==> src/rtl/change_payout_ctrl.sv <==
// Coin change payout sequencer: greedy dispense (dollar..nickel) over a req/ack hopper handshake,
// with per-coin inventory tracking. Define PAYOUT_TIMEOUT_EN to add the hopper ack-timeout/jam handling.
module change_payout_ctrl #(
   parameter int unsigned INIT_QTY    = 20,
   parameter int unsigned REFILL_QTY  = 10,
   parameter int unsigned ACK_TIMEOUT = 1000
) (
   input  logic       clk,
   input  logic       rst_n,
   input  logic       start,
   input  logic [8:0] amount,
   output logic       busy,
   output logic       done,
   output logic [8:0] short_amt,
   output logic [5:0] coins_paid,
   output logic       coin_req,
   output logic [2:0] coin_sel,
   input  logic       coin_ack,
   input  logic       refill,
   input  logic [2:0] refill_sel,
   output logic [4:0] inv_empty,
   output logic       fault,
   output logic [1:0] dbg_state
);

   // Handshake: coin_req rises with coin_sel already stable, both hold until a cycle with
   // coin_ack=1 is sampled; coin_req then drops for at least one cycle before the next coin.
   typedef enum logic [1:0] {S_IDLE, S_SELECT, S_REQ, S_DONE} state_t;

   state_t     state_q, state_d;
   logic [8:0] remaining_q, remaining_d;
   logic [8:0] short_q, short_d;
   logic [5:0] paid_q, paid_d;
   logic [2:0] sel_q, sel_d;
   logic [7:0] inv_q [5];
   logic [7:0] inv_d [5];
   logic       pick_found;
   logic [2:0] pick_sel;
   logic       ack_hit;
   logic       timeout_hit;

   function automatic logic [8:0] coin_value(input logic [2:0] code);
      case (code)
         3'd0:    coin_value = 9'd5;
         3'd1:    coin_value = 9'd10;
         3'd2:    coin_value = 9'd25;
         3'd3:    coin_value = 9'd50;
         default: coin_value = 9'd100;
      endcase
   endfunction

   assign ack_hit = (state_q == S_REQ) && coin_ack;

`ifdef PAYOUT_TIMEOUT_EN
   logic [15:0] tmo_cnt_q;
   logic        fault_q;

   // Counter sits at zero outside REQ, so every REQ entry starts from zero.
   assign timeout_hit = (state_q == S_REQ) && !coin_ack && (tmo_cnt_q == 16'(ACK_TIMEOUT - 1));
   assign fault       = fault_q;

   always_ff @(posedge clk or negedge rst_n) begin
      if (!rst_n) begin
         tmo_cnt_q <= 16'd0;
         fault_q   <= 1'b0;
      end else begin
         tmo_cnt_q <= (state_q == S_REQ) ? tmo_cnt_q + 16'd1 : 16'd0;
         fault_q   <= fault_q | timeout_hit;
      end
   end
`else
   assign timeout_hit = 1'b0;
   assign fault       = 1'b0;
`endif

   // Ascending scan: the last qualifying coin wins, which is the largest one.
   always_comb begin
      pick_found = 1'b0;
      pick_sel   = 3'd0;
      for (int i = 0; i < 5; i++) begin
         if (inv_q[i] != 8'd0 && coin_value(3'(i)) <= remaining_q) begin
            pick_found = 1'b1;
            pick_sel   = 3'(i);
         end
      end
   end

   always_comb begin
      logic [9:0] sum;
      sum = 10'd0;
      for (int i = 0; i < 5; i++) begin
         sum = {2'b00, inv_q[i]};
         if (refill && refill_sel == 3'(i)) sum = sum + 10'(REFILL_QTY);
         if (ack_hit && sel_q == 3'(i))     sum = sum - 10'd1;
         inv_d[i] = (sum > 10'd255) ? 8'hFF : sum[7:0];
         // A jammed hopper is taken out of service regardless of a concurrent refill.
         if (timeout_hit && sel_q == 3'(i)) inv_d[i] = 8'd0;
      end
   end

   always_comb begin
      state_d     = state_q;
      remaining_d = remaining_q;
      short_d     = short_q;
      paid_d      = paid_q;
      sel_d       = sel_q;
      unique case (state_q)
         S_IDLE: begin
            if (start) begin
               remaining_d = (amount > 9'd500) ? 9'd500 : amount;
               paid_d      = 6'd0;
               state_d     = S_SELECT;
            end
         end
         S_SELECT: begin
            if (pick_found) begin
               sel_d   = pick_sel;
               state_d = S_REQ;
            end else begin
               short_d = remaining_q;
               state_d = S_DONE;
            end
         end
         S_REQ: begin
            if (coin_ack) begin
               remaining_d = remaining_q - coin_value(sel_q);
               if (paid_q != 6'd63) paid_d = paid_q + 6'd1;
               state_d = S_SELECT;
            end else if (timeout_hit) begin
               state_d = S_SELECT;
            end
         end
         S_DONE:  state_d = S_IDLE;
         default: state_d = S_IDLE;
      endcase
   end

   always_ff @(posedge clk or negedge rst_n) begin
      if (!rst_n) begin
         state_q     <= S_IDLE;
         remaining_q <= 9'd0;
         short_q     <= 9'd0;
         paid_q      <= 6'd0;
         sel_q       <= 3'd0;
         for (int i = 0; i < 5; i++) inv_q[i] <= 8'(INIT_QTY);
      end else begin
         state_q     <= state_d;
         remaining_q <= remaining_d;
         short_q     <= short_d;
         paid_q      <= paid_d;
         sel_q       <= sel_d;
         for (int i = 0; i < 5; i++) inv_q[i] <= inv_d[i];
      end
   end

   always_comb begin
      inv_empty = 5'd0;
      for (int i = 0; i < 5; i++) inv_empty[i] = (inv_q[i] == 8'd0);
   end

   assign busy       = (state_q != S_IDLE);
   assign done       = (state_q == S_DONE);
   assign coin_req   = (state_q == S_REQ);
   assign coin_sel   = sel_q;
   assign short_amt  = short_q;
   assign coins_paid = paid_q;
   assign dbg_state  = state_q;

endmodule

==> config.mk <==
export PLATFORM = ihp-sg13g2
export DESIGN_NAME = change_payout_ctrl
export DESIGN_NICKNAME = d
export VERILOG_FILES = /design/src/rtl/change_payout_ctrl.sv
export SDC_FILE = /design/constraint.sdc
export NUM_CORES = 1
export LEC_CHECK = 0
export ABC_AREA = 1
export BUFFER_PORTS_ARGS = -buffer_cell sg13g2_buf_2
export CAP_MARGIN = 20
export CELL_PAD_IN_SITES_DETAIL_PLACEMENT = 0
export CELL_PAD_IN_SITES_GLOBAL_PLACEMENT = 2
export CORE_MARGIN = 20
export CORE_UTILIZATION = 38
export CTS_CLUSTER_DIAMETER = 50
export DETAILED_ROUTE_END_ITERATION = 7
export PLACE_DENSITY_LB_ADDON = 0.1
export SKIP_CTS_REPAIR_TIMING = 1
export SLEW_MARGIN = 25
export SYNTH_ARGS = -nofsm -noshare
export SYNTH_HDL_FRONTEND = slang
export SYNTH_SLANG_ARGS = --single-unit
==> constraint.sdc <==
create_clock -name clk -period 1.64 [get_ports clk]
set_input_delay 0.082 -clock clk [delete_from_list [all_inputs] [get_ports clk]]
set_output_delay 0.082 -clock clk [all_outputs]
set_load 0.1 [all_outputs]
# After elaboration in Yosys (flattened, before gate mapping)

Index checks and enable logic that the tools add are counted.

Register bits after elaboration: 69
Input bits: 17
Output and inout port bits: 29
Word-level logic and storage cells: 124

Add/subtract/negate cells: 12
Order comparisons: 11
Eq/ne operators: 15
Multiplexer cells: 39
Bitwise logic cells: 1
Reduce and logical (&&, ||, !) cells: 36

Operators with widths:

| cell                    | number |
|---|---|
| $mux W9                 | 10 |
| $gt A10 B8 Y1 const B   | 5 |
| $mux W10                | 5 |
| $sub A10 B1 Y10 const B | 5 |
| $add A8 B4 Y9 const B   | 5 |
| $logic_not A8 Y1        | 5 |
| $mux W8                 | 5 |
| $reduce_bool A8 Y1      | 5 |
| $pmux W7 S4             | 1 |
| $mux W6                 | 3 |
| $pmux W9 S2             | 1 |
| $logic_and A1 B1 Y1     | 16 |
| $eq A3 B2 Y1 const B    | 4 |
| $pmux W6 S2             | 1 |
| $gt A9 B9 Y1 const B    | 1 |
| $le A3 B9 Y1 const A    | 1 |
| $le A4 B9 Y1 const A    | 1 |
| $le A5 B9 Y1 const A    | 1 |
| $le A6 B9 Y1 const A    | 1 |
| $le A7 B9 Y1 const A    | 1 |
| $mux W3                 | 3 |
| $sub A9 B9 Y9           | 1 |
| $pmux W2 S4             | 1 |
| $mux W1                 | 7 |
| 16 further kinds        | 25 |

# Logic depth before layout (Yosys ltp)

Gate-level depths: netlist (run 1).

Depth in word-level cells: 9
Gate-level depth with buffers: 21
Mapped depth without buffers: 21

# Worst setup path after synthesis (run 1)

Ideal clock, no wire load.

Path type: register to register
From: register inv_q[23] (netlist name)
To: register short_q[1], in the netlist short_amt[1]
Setup time: 0.127 ns
Arrival time: 2.512 ns
Required time: 1.513 ns
Path slack: -1.000 ns
Cell stages (with the launch flop): 11
Buffers on the path: 2
Clock period less this slack: 2.640 ns
Cells stage by stage: dfrbpq_1 nor2_1 inv_1 nor4_1 a21o_1 nand2_1 or4_1 nand2b_1 buf_2 buf_4 o21ai_1

Cells in the longest elaborated chain, start to end: 7

RTL lines:

| item                               | line | source |
|---|---|---|
| from (decl)                        | 35   | `logic [7:0] inv_q [5];` |
| $reduce_bool A8 Y1                 | 81   | `if (inv_q[i] != 8'd0 && coin_value(3'(i)) <= remaining_q) begin` |
| $logic_and A1 B1 Y1                | 81   |  |
| $mux W1 (3 in a row)               | 81   |  |
| $not A1 Y1 (no source line)        | -    |  |
| $reduce_and A2 Y1 (no source line) | -    |  |
| to (signal assigned)               | 149  | `short_q <= short_d;` |
| to (decl)                          | 32   | `logic [8:0] short_q, short_d;` |

Every way passes these cells.
A chain may end at the register's enable or synchronous reset.

==> impl_results.md, run 1 <==
- Outcome: finished with violations
- Failing checks: max-fanout violations
- Crit-path cells: inv_4 -> nor2_2 -> inv_4 -> nor2_2 -> inv_4 -> nor2_2 -> inv_2 -> nor2_2 -> inv_2 -> nor2_2 -> inv_2 -> nor2_2 -> inv_2 -> nor2_2 -> inv_2 -> nor2_2 -> nand2b_2 -> nand2_2 -> nand2_2 -> inv_4 -> nand3_1
- Reg2reg start: dbg_state[1]
- Post-Layout Inst Area: 9560 µm²
- Final ANT Viol Nets: 0
- Longest Clk Path Bufs: 2
- Worst-path clk slew: 0.03 ns
- Slew HR: 0.902
- Crit-path max cell delay: 0.20 ns
- CP max FO: 5
- Comb pwr share: 0.329
- Peak VDD IR: 0.0138 V
- Net Sw Power: 2.73 mW
- RSZ-0062 raised after global routing: true
- Final wirelength: 15100 µm
- Final period util: 0.942
- Nets: 701
- Initial drt markers: 183
- Routed vias/inst: 5.48
- Starting Density: 0.391
- Total power draw: 8.48 mW
- Wirelength per Cell: 21.6 µm
- Leakage: 706 nW
- Grt total ovfl: 0
- Max-Cap Viols: 0
- Ranking of synthesized cells by area: dfrbpq_1, nand2_1, o21ai_1
- Post-synth top flop: dfrbpq_1
- CTS tree: built
- Port Buffers: 44
- Pins over their fanout limit: 1
- Critical Path Source: dbg_state[1]
- Finished Core Util: 0.476
- Crit end category: register
- Cell Area, Synth: 7860 µm²
- Hold Path Origin: amount[0]
- Clock Skew: 0.0112 ns
- Global-route wire length before repair: 23700 µm
- Worst min path class: in -> reg
- Syn Area/Cell: 13.6 µm²
- Share of cells above drive strength 1: 0.231
- Seq/Total Area, Yosys: 0.430
- H-Tree Depth: 4
- N_diodes: 0
- Root Driver: buf_8
- Remaining DRCs: 0
- Total die area: 33800 µm²
- I/O pin count: 46
- CP Data Arrival Time: 1.71 ns
- Largest net degree at the start of global routing: 17
- Final Critical Period: 1.55 ns
- Ys Warns: 1
- Hpwl dp: 12000 µm
- Via count of the first global-routing pass: 3909
- Setup-failing EPs final: 0
- Total power per unit cell area: 887 nW/µm²
- Skew-Pair Late Insertion Delay: 0.30 ns
- Leading area contributor after synthesis: dfrbpq_1
- Clock group share of total power: 0.252
- Die Y: 184 µm
- Fmax: 0.647 GHz
- Post-Syn Nets: 593
- Final hold vios: 0
- CP most frequent cell: nor2_2
- Critical Path RT: 1.81 ns
- P&R area growth vs syn: 21.7%
- TritonCTS Sinks: 69
- Die X: 184 µm
- Core area: 20100 µm²
- Post-Synthesis Cells: 576
- Max Slew Vio Count: 0
- Int Pwr: 5.74 mW
- Antenna violations before repair: 0
- Fillers: 1239
- Share of the synthesized area in the top cell type: 0.430
- CP Launch Type: register
- Cell row count: 37
- # Taps: 0
- CP Class: reg -> reg
- All-Layer GR Usage: 0.0615
- Least-Margin Pin Slew: 0.246 ns
- Placement Cell Area: 8560 µm²
- Slowest-stage cell, CP: dfrbpq_2
- Routability congestion estimate: 0.492
- CTS buffer count: 17
- Yosys cell types: 33
- Switching share of power: 0.322
- #FFs+latches synth: 69
- 1st-pass router iterations: 4
- Via count: 3817
- Reg power frac: 0.419
==> layout make-up <==
| cell class | instances | area [µm²] | area share |
|---|---|---|---|
| clock inverters | 11 | 59.9 | 0.00626 |
| tie cells | 1 | 7.26 | 0.000759 |
| repair buffers | 99 | 818 | 0.0856 |
| inverters | 96 | 584 | 0.0611 |
| flip-flops and latches | 69 | 3390 | 0.355 |
| multi-input cells | 400 | 3920 | 0.410 |
| clock buffers | 21 | 778 | 0.0814 |
==> sequential cells by signal, summed over array words and instances (netlist names) <==
| signal | cells |
|---|---|
| remaining_q | 9 |
| coin_sel | 3 |
| short_amt | 9 |
| inv_q | 40 |
| coins_paid | 6 |
| dbg_state | 2 |
==> per-stage QoR <==
stage | hold slack [ns] | setup slack, ns | setup TNS [ns] | cells
floorplan | 0.179 | -0.338 | -4.01 | 576
global placement | 0.277 | 0.0252 | 0 | 652
detailed placement | 0.280 | 0.0290 | 0 | 652
CTS | 0.0312 | 0.0144 | 0 | 684
global route | 0.0541 | -0.0104 | -0.0162 | 697
finish | 0.0490 | 0.0949 | 0 | 697
==> critical path: cells and delay by family, from the launching register on <==
family | cells | cell delay (ns)
simple gates | 12 | 0.85
buf+inv | 9 | 0.38
flops | 1 | 0.20
==> final timing paths <==
path / depth (start not counted) / to / slack (ns)
worst min-delay path: 3 / remaining_q[0] / 0.05
worst max-delay path: 21 / inv_q[21] / 0.09
min in group asynchronous: 2 / inv_q[20] / 0.19
worst min register to register: 2 / short_amt[8] / 0.29
max in group asynchronous: 3 / inv_q[7] / 1.11
worst max register to register: 21 / inv_q[21] / 0.09
==> cells in the mapped netlist (all sizes together), types with 2 or more instances <==
library cell / number
a21oi: 23
a22oi: 3
nor2b: 11
and3: 3
buf: 10
nor4: 7
nand3: 40
nor3: 20
inv: 96
nor2: 69
or2: 2
nand2b: 23
o21ai: 48
nand2: 95
xor2: 13
and2: 6
xnor2: 29
dfrbpq: 69
nand4: 3
nand3b: 2
==> cells by family (layout without fill, tap and decap cells) <==
| logic type | Yosys count | in the layout | share of synthesized area |
|---|---|---|---|
| AOI/OAI and AO/OA | 76 | 76 | 0.0896 |
| other | 1 | 1 | 0.000924 |
| buffers and inverters | 106 | 227 | 0.0841 |
| xor gates and xnor gates | 42 | 42 | 0.0776 |
| and+or+nand+nor | 282 | 282 | 0.318 |
| DFF | 69 | 69 | 0.430 |
==> cells in the final DEF (no fill, tap or decap), types with 3 or more instances in the layout <==
| cell type | n |
|---|---|
| a21oi_1 | 21 |
| a22oi_1 | 3 |
| and2_1 | 6 |
| and3_1 | 3 |
| buf_1 | 54 |
| buf_16 | 16 |
| buf_2 | 47 |
| dfrbpq_1 | 62 |
| dfrbpq_2 | 7 |
| inv_1 | 85 |
| inv_2 | 16 |
| inv_4 | 6 |
| nand2_1 | 81 |
| nand2_2 | 14 |
| nand2b_1 | 14 |
| nand2b_2 | 9 |
| nand3_1 | 40 |
| nand4_1 | 3 |
| nor2_1 | 38 |
| nor2_2 | 31 |
| nor2b_1 | 10 |
| nor3_1 | 14 |
| nor3_2 | 6 |
| nor4_1 | 4 |
| nor4_2 | 3 |
| o21ai_1 | 48 |
| xnor2_1 | 29 |
| xor2_1 | 13 |
==> routing by layer <==
layer | global-route usage | wire length (µm) | vias up
Metal3 | 0.0987 | 6650 | 37
Metal5 | 0 | 0 | -
Metal1 | - | - | 2109
Metal2 | 0.153 | 8220 | 1671
Metal4 | 0 | 181 | 0
==> power groups by stage <==
stage | registers [mW] | clock network (mW) | logic, mW
4_1_cts | 3.55 | 2.18 | 2.75
5_1_grt | 3.61 | 2.27 | 3.09
6_report | 3.55 | 2.13 | 2.79
2_1_floorplan | 3.73 | 0 | 1.90
3_3_place_gp | 3.56 | 0 | 2.73
3_5_place_dp | 3.57 | 0 | 2.72
Note: power is estimated with default switching activity, not from simulation.
==> inputs of run 2 (changes only) <==
--- a/config.mk
+++ b/config.mk
@@ -7,14 +7,13 @@
 export LEC_CHECK = 0
 export ABC_AREA = 1
 export BUFFER_PORTS_ARGS = -buffer_cell sg13g2_buf_2
-export CAP_MARGIN = 20
 export CELL_PAD_IN_SITES_DETAIL_PLACEMENT = 0
 export CELL_PAD_IN_SITES_GLOBAL_PLACEMENT = 2
 export CORE_MARGIN = 20
 export CORE_UTILIZATION = 38
 export CTS_CLUSTER_DIAMETER = 50
 export DETAILED_ROUTE_END_ITERATION = 7
-export PLACE_DENSITY_LB_ADDON = 0.1
+export PLACE_DENSITY = 0.86
 export SKIP_CTS_REPAIR_TIMING = 1
 export SLEW_MARGIN = 25
 export SYNTH_ARGS = -nofsm -noshare
==> constraint.sdc (replaced) <==
create_clock -name clk -period 1.7 [get_ports clk]
set_input_delay 0.085 -clock clk [delete_from_list [all_inputs] [get_ports clk]]
set_output_delay 0.085 -clock clk [all_outputs]
set_load 0.1 [all_outputs]
==> run 2 against run 1 <==
Against the previous run:
- the run still ends with max-fanout violations unresolved
- combinational power decreased by 6%
- highest routed layer unchanged
- sequential share of layout area increased by 0.11 points
- wire length decreased by 0.37%
- register-to-register slack about the same
- via count increased by 0.60%
- power decreased by 4.8%
- critical path type unchanged
- core utilization decreased by 0.15 points
- worst setup slack improved by 0.013 ns
==> impl_results.md, run 2 (same netlist as run 1, synthesis figures left out) <==
- Setup-failing EPs final: 0
- CP max FO: 5
- Crit end category: register
- CTS tree: built
- CTS buffer count: 17
- Root Driver: buf_8
- Final hold vios: 0
- Metal3 Routed Length: 6620 µm
- Largest net degree at the start of global routing: 17
- Remaining DRCs: 0
- Global-route wire length before repair: 23600 µm
- Port Buffers: 44
- Final hold slack: 0.0338 ns
- Outcome: finished with violations
- Most frequent cells in the layout: nand2_1, inv_1, dfrbpq_1
- Largest register FFs: 40
- Worst-path clk slew: 0.03 ns
- Die Y: 184 µm
- Fmax: 0.628 GHz
- Via count: 3840
- H-Tree Depth: 4
- Skew-Pair Late Insertion Delay: 0.29 ns
- Nets: 706
- Critical Path Source: dbg_state[1]
- Fillers: 1235
- Wirelength per Cell: 21.5 µm
- Least-Margin Pin Slew: 0.251 ns
- Final Critical Period: 1.59 ns
- Routability congestion estimate: 0.514
- Total power per unit cell area: 847 nW/µm²
- Hpwl dp: 11500 µm
- Final Non-Filler Cells: 698
- Metal4 wire length: 362 µm
- Share of cells above drive strength 1: 0.222
- Reg2reg start: dbg_state[1]
- CP Launch Type: register
- CP Data Arrival Time: 1.76 ns
- Total die area: 33800 µm²
- Slew HR: 0.900
- Cell row count: 37
- Leakage: 708 nW
- Setup WS post-layout: 0.108 ns
- Failing checks: max-fanout violations
- Worst slack at placement: 0.0310 ns
- Top layer in use: Metal4
- Core area: 20100 µm²
- I/O pin count: 46
- CP Class: reg -> reg
- 1st-pass router iterations: 4
- Max-Cap Viols: 0
- Final wirelength: 15000 µm
- Starting Density: 0.391
- Largest register by flop count: inv_q
- Total power draw: 8.07 mW
- Post-Layout Inst Area: 9530 µm²
- Antenna violations before repair: 0
- Placement Cell Area: 8390 µm²
- Max Slew Vio Count: 0
- Metal2 WL: 8010 µm
- Placed cells: 634
- Final ANT Viol Nets: 0
- TritonCTS Sinks: 69
- Clock Skew: 0.00519 ns
- Final period util: 0.936
- Commonest non-fill, non-tap cell in the layout: nand2_1
- Initial drt markers: 128
- Critical Path RT: 1.87 ns
- # Taps: 0
- N_diodes: 0
- Pins over their fanout limit: 1
- Longest Clk Path Bufs: 2
- Via count of the first global-routing pass: 3894
- Peak VDD IR: 0.00724 V
- Routed vias/inst: 5.50
- P&R area growth vs syn: 21.3%
- Die X: 184 µm
- All-Layer GR Usage: 0.0607
- Worst min path class: in -> async
- Grt total ovfl: 0
## run 2: power by group
group          internal [mW]  switching [mW]
Sequential              3.09           0.353
Combinational          0.961            1.64
Clock                   1.43           0.592
## run 2: cell type report
cell class | instances | area, µm² | area share
Sequential cell | 69 | 3390 | 0.356
Tie cell | 1 | 7.26 | 0.000762
Multi-Input combinational cell | 400 | 3890 | 0.409
Inverter | 96 | 586 | 0.0615
Clock inverter | 11 | 59.9 | 0.00628
Clock buffer | 17 | 749 | 0.0786
Timing Repair Buffer | 104 | 840 | 0.0882
## run 2: stage by stage
stage	utilization	TNS, ns
finish	0.475	0
global route	0.475	-0.293
CTS	0.458	0
detailed placement	0.418	0
global placement	0.418	0
floorplan	-	-3.06
## run 2: per-layer routing
metal	GRT usage	vias up
Metal1	-	2119
Metal4	0.00107	0
Metal5	0	-
Metal3	0.0990	49
Metal2	0.148	1672
## run 2: path summary, 6_finish.rpt
| kind | endpoint | cells past startpoint | slack [ns] |
|---|---|---|---|
| max in group asynchronous | inv_q[7] | 3 | 1.16 |
| hold / removal | inv_q[19] | 1 | 0.03 |
| setup reg to reg | inv_q[23] | 21 | 0.11 |
| hold reg to reg | short_amt[6] | 2 | 0.29 |
| min in group clk | remaining_q[0] | 3 | 0.04 |
| setup / recovery | inv_q[23] | 21 | 0.11 |
## run 2: worst max-delay path, cell delays in order, from the launching register on
cell	delay, ns
dfrbpq_2	0.21
inv_4	0.03
nor2_2	0.08
inv_4	0.04
nor2_2	0.08
inv_4	0.06
nor2_2	0.08
inv_2	0.04
nor2_2	0.05
inv_2	0.04
nor2_2	0.06
inv_2	0.04
nor2_2	0.07
inv_2	0.05
nor2_2	0.07
inv_2	0.04
nor2_2	0.08
nand2b_2	0.09
nor2_1	0.07
inv_1	0.08
a21oi_2	0.07
o21ai_1	0.05
==> inputs of run 3 (changes only) <==
--- a/config.mk
+++ b/config.mk
@@ -9,7 +9,8 @@
 export BUFFER_PORTS_ARGS = -buffer_cell sg13g2_buf_2
 export CELL_PAD_IN_SITES_DETAIL_PLACEMENT = 0
 export CELL_PAD_IN_SITES_GLOBAL_PLACEMENT = 2
-export CORE_MARGIN = 20
+export CORE_ASPECT_RATIO = 1.5
+export CORE_MARGIN = 25
 export CORE_UTILIZATION = 38
 export CTS_CLUSTER_DIAMETER = 50
 export DETAILED_ROUTE_END_ITERATION = 7
==> run 3 against run 2 <==
Against the previous run:
- the run still ends with max-fanout violations unresolved
- final area down 0.89%
- hold slack got worse by 0.024 ns
- sequential cell count is the same
- critical endpoint is now inv_q[22]
- first-iteration DRC count rose by 30%
- power is 0.40% higher
- clock-buffer cell count grew 4
- largest cell class unchanged
- largest power group unchanged
- cell count down 1.4%
- critical path depth unchanged
- die area is 12% higher
- via count down 2.3%
- worst setup slack lost 0.014 ns
- clock power is 2% higher
==> impl_results.md, run 3 (same netlist as run 1, synthesis figures left out) <==
- Slew HR: 0.890
- Final period util: 0.944
- Slowest-stage cell, CP: dfrbpq_2
- Commonest non-fill, non-tap cell in the layout: inv_1
- CP max FO: 5
- Final wirelength: 14900 µm
- Largest register FFs: 40
- Routed vias/inst: 5.45
- Port Buffers: 44
- Leakage: 724 nW
- Final Critical Period: 1.61 ns
- Crit-path max cell delay: 0.20 ns
- P&R area growth vs syn: 20.2%
- Multi-input logic area: 3890 µm²
- Fillers: 1259
- Max Slew Vio Count: 0
- Via count: 3752
- CP Class: reg -> reg
- Share of cells above drive strength 1: 0.219
- Critical Path RT: 1.86 ns
- Longest Clk Path Bufs: 2
- Antenna violations before repair: 0
- Comb pwr share: 0.323
- All-Layer GR Usage: 0.0545
- Reg2reg start: dbg_state[1]
- R2r worst-path depth: 21
- Final hold slack: 0.00981 ns
- Fmax: 0.623 GHz
- Remaining DRCs: 0
- Placement Cell Area: 8430 µm²
- Via count of the first global-routing pass: 3760
- Int Pwr: 5.51 mW
- Pins over their fanout limit: 1
- Total die area: 37800 µm²
- Cell row count: 46
- # Taps: 0
- Least-Margin Pin Slew: 0.276 ns
- Placed cells: 639
- Failing checks: max-fanout violations
- Reg power frac: 0.423
- Global-route wire length before repair: 23200 µm
- Largest register by flop count: inv_q
- Setup-failing EPs final: 0
- RSZ-0062 raised after global routing: true
- Clock Skew: 0.00563 ns
- Grt total ovfl: 0
- Worst-path clk slew: 0.03 ns
- Largest net degree at the start of global routing: 17
- Post-Layout Inst Area: 9440 µm²
- Final hold vios: 0
- Worst R2R Setup Slack: 0.09 ns
- Starting Density: 0.387
- Crit end category: register
- CP Launch Type: register
- Net Sw Power: 2.59 mW
- Most frequent cells in the layout: inv_1, nand2_1, dfrbpq_1
- Crit-path cells: inv_4 -> nor2_2 -> inv_4 -> nor2_2 -> inv_4 -> nor2_2 -> inv_1 -> nor2_2 -> inv_2 -> nor2_2 -> inv_2 -> nor2_2 -> inv_2 -> nor2_2 -> inv_2 -> nor2_2 -> nand2b_2 -> nand2_1 -> nand2_2 -> inv_2 -> nand3_1
- Worst flop-to-flop path endpoint: inv_q[22]
- Worst min path class: in -> async
- I/O pin count: 46
- Final ANT Viol Nets: 0
- TritonCTS Sinks: 69
- CTS tree: built
- Initial drt markers: 167
- Peak VDD IR: 0.0146 V
- Hpwl dp: 12000 µm
- N_diodes: 0
- Routability congestion estimate: 0.540
- Nets: 692
- Outcome: finished with violations
- CTS buffer count: 17
- Die Y: 226 µm
- Wirelength per Cell: 21.6 µm
- Core area: 20300 µm²
- Final Non-Filler Cells: 688
- CP Data Arrival Time: 1.77 ns
- Root Driver: buf_8
- Total power per unit cell area: 858 nW/µm²
- 1st-pass router iterations: 4
- Clock group share of total power: 0.254
- Max-Cap Viols: 0
- Die X: 167 µm
- H-Tree Depth: 4
- Skew-Pair Late Insertion Delay: 0.30 ns
- Switching share of power: 0.320
- Register area: 3390 µm²
- CP most frequent cell: nor2_2
==> run 3: cell count changes in the layout (fill, tap and decap cells not counted) <==
cell     change
a21oi_2      -1
inv_4        -1
a21oi_1      +1
buf_1       -10
nand2_2      +1
nand2_1      -1
inv_1        +4
inv_2        -3
==> run 3: critical path, delay by kind of cell (launching register included) <==
family | cells | cell delay, ns
and+or+nand+nor | 12 | 0.83
buffers and inverters | 9 | 0.42
DFF | 1 | 0.20
==> run 3: metrics by stage <==
stage | setup TNS, ns | utilization | power, mW | setup slack [ns]
floorplan | -3.06 | - | 5.42 | -0.278
global placement | 0 | 0.415 | 5.99 | 0.0507
detailed placement | 0 | 0.415 | 6.01 | 0.0560
CTS | 0 | 0.457 | 8.10 | 0.0359
global route | -0.215 | 0.466 | 8.55 | -0.0523
finish | 0 | 0.466 | 8.10 | 0.0944
==> run 3: power groups by stage <==
stage / Combinational [mW] / Clock (mW) / Sequential, mW
finish: 2.62 / 2.06 / 3.43
global route: 2.90 / 2.16 / 3.48
CTS: 2.58 / 2.09 / 3.43
detailed placement: 2.57 / 0 / 3.44
global placement: 2.55 / 0 / 3.44
floorplan: 1.82 / 0 / 3.60
==> run 3: layer usage <==
metal	vias to the layer above	GRT usage	routed length, µm	part of all wire
Metal1	2101	-	-	-
Metal2	1614	0.145	8800	0.59
Metal3	37	0.0803	5890	0.40
Metal4	0	0	169	0.011
Metal5	-	0	0	0
==> run 3: final cells by class <==
class | instances | area share
tie | 1 | 0.000768
multi-input combinational | 400 | 0.412
timing repair buffer | 90 | 0.0782
clock inverter | 11 | 0.00634
sequential | 69 | 0.359
clock buffer | 21 | 0.0824
inverter | 96 | 0.0609
==> run 3: worst max path at each step <==
stage,start,to,slack [ns],depth (start not counted)
floorplan,inv_q[17],short_amt[1],-0.28,10
global placement,remaining_q[7],short_amt[5],0.05,11
detailed placement,dbg_state[1],inv_q[34],0.06,19
CTS,dbg_state[1],inv_q[34],0.04,19
global route,dbg_state[1],inv_q[24],-0.05,19
finish,dbg_state[1],inv_q[22],0.09,21
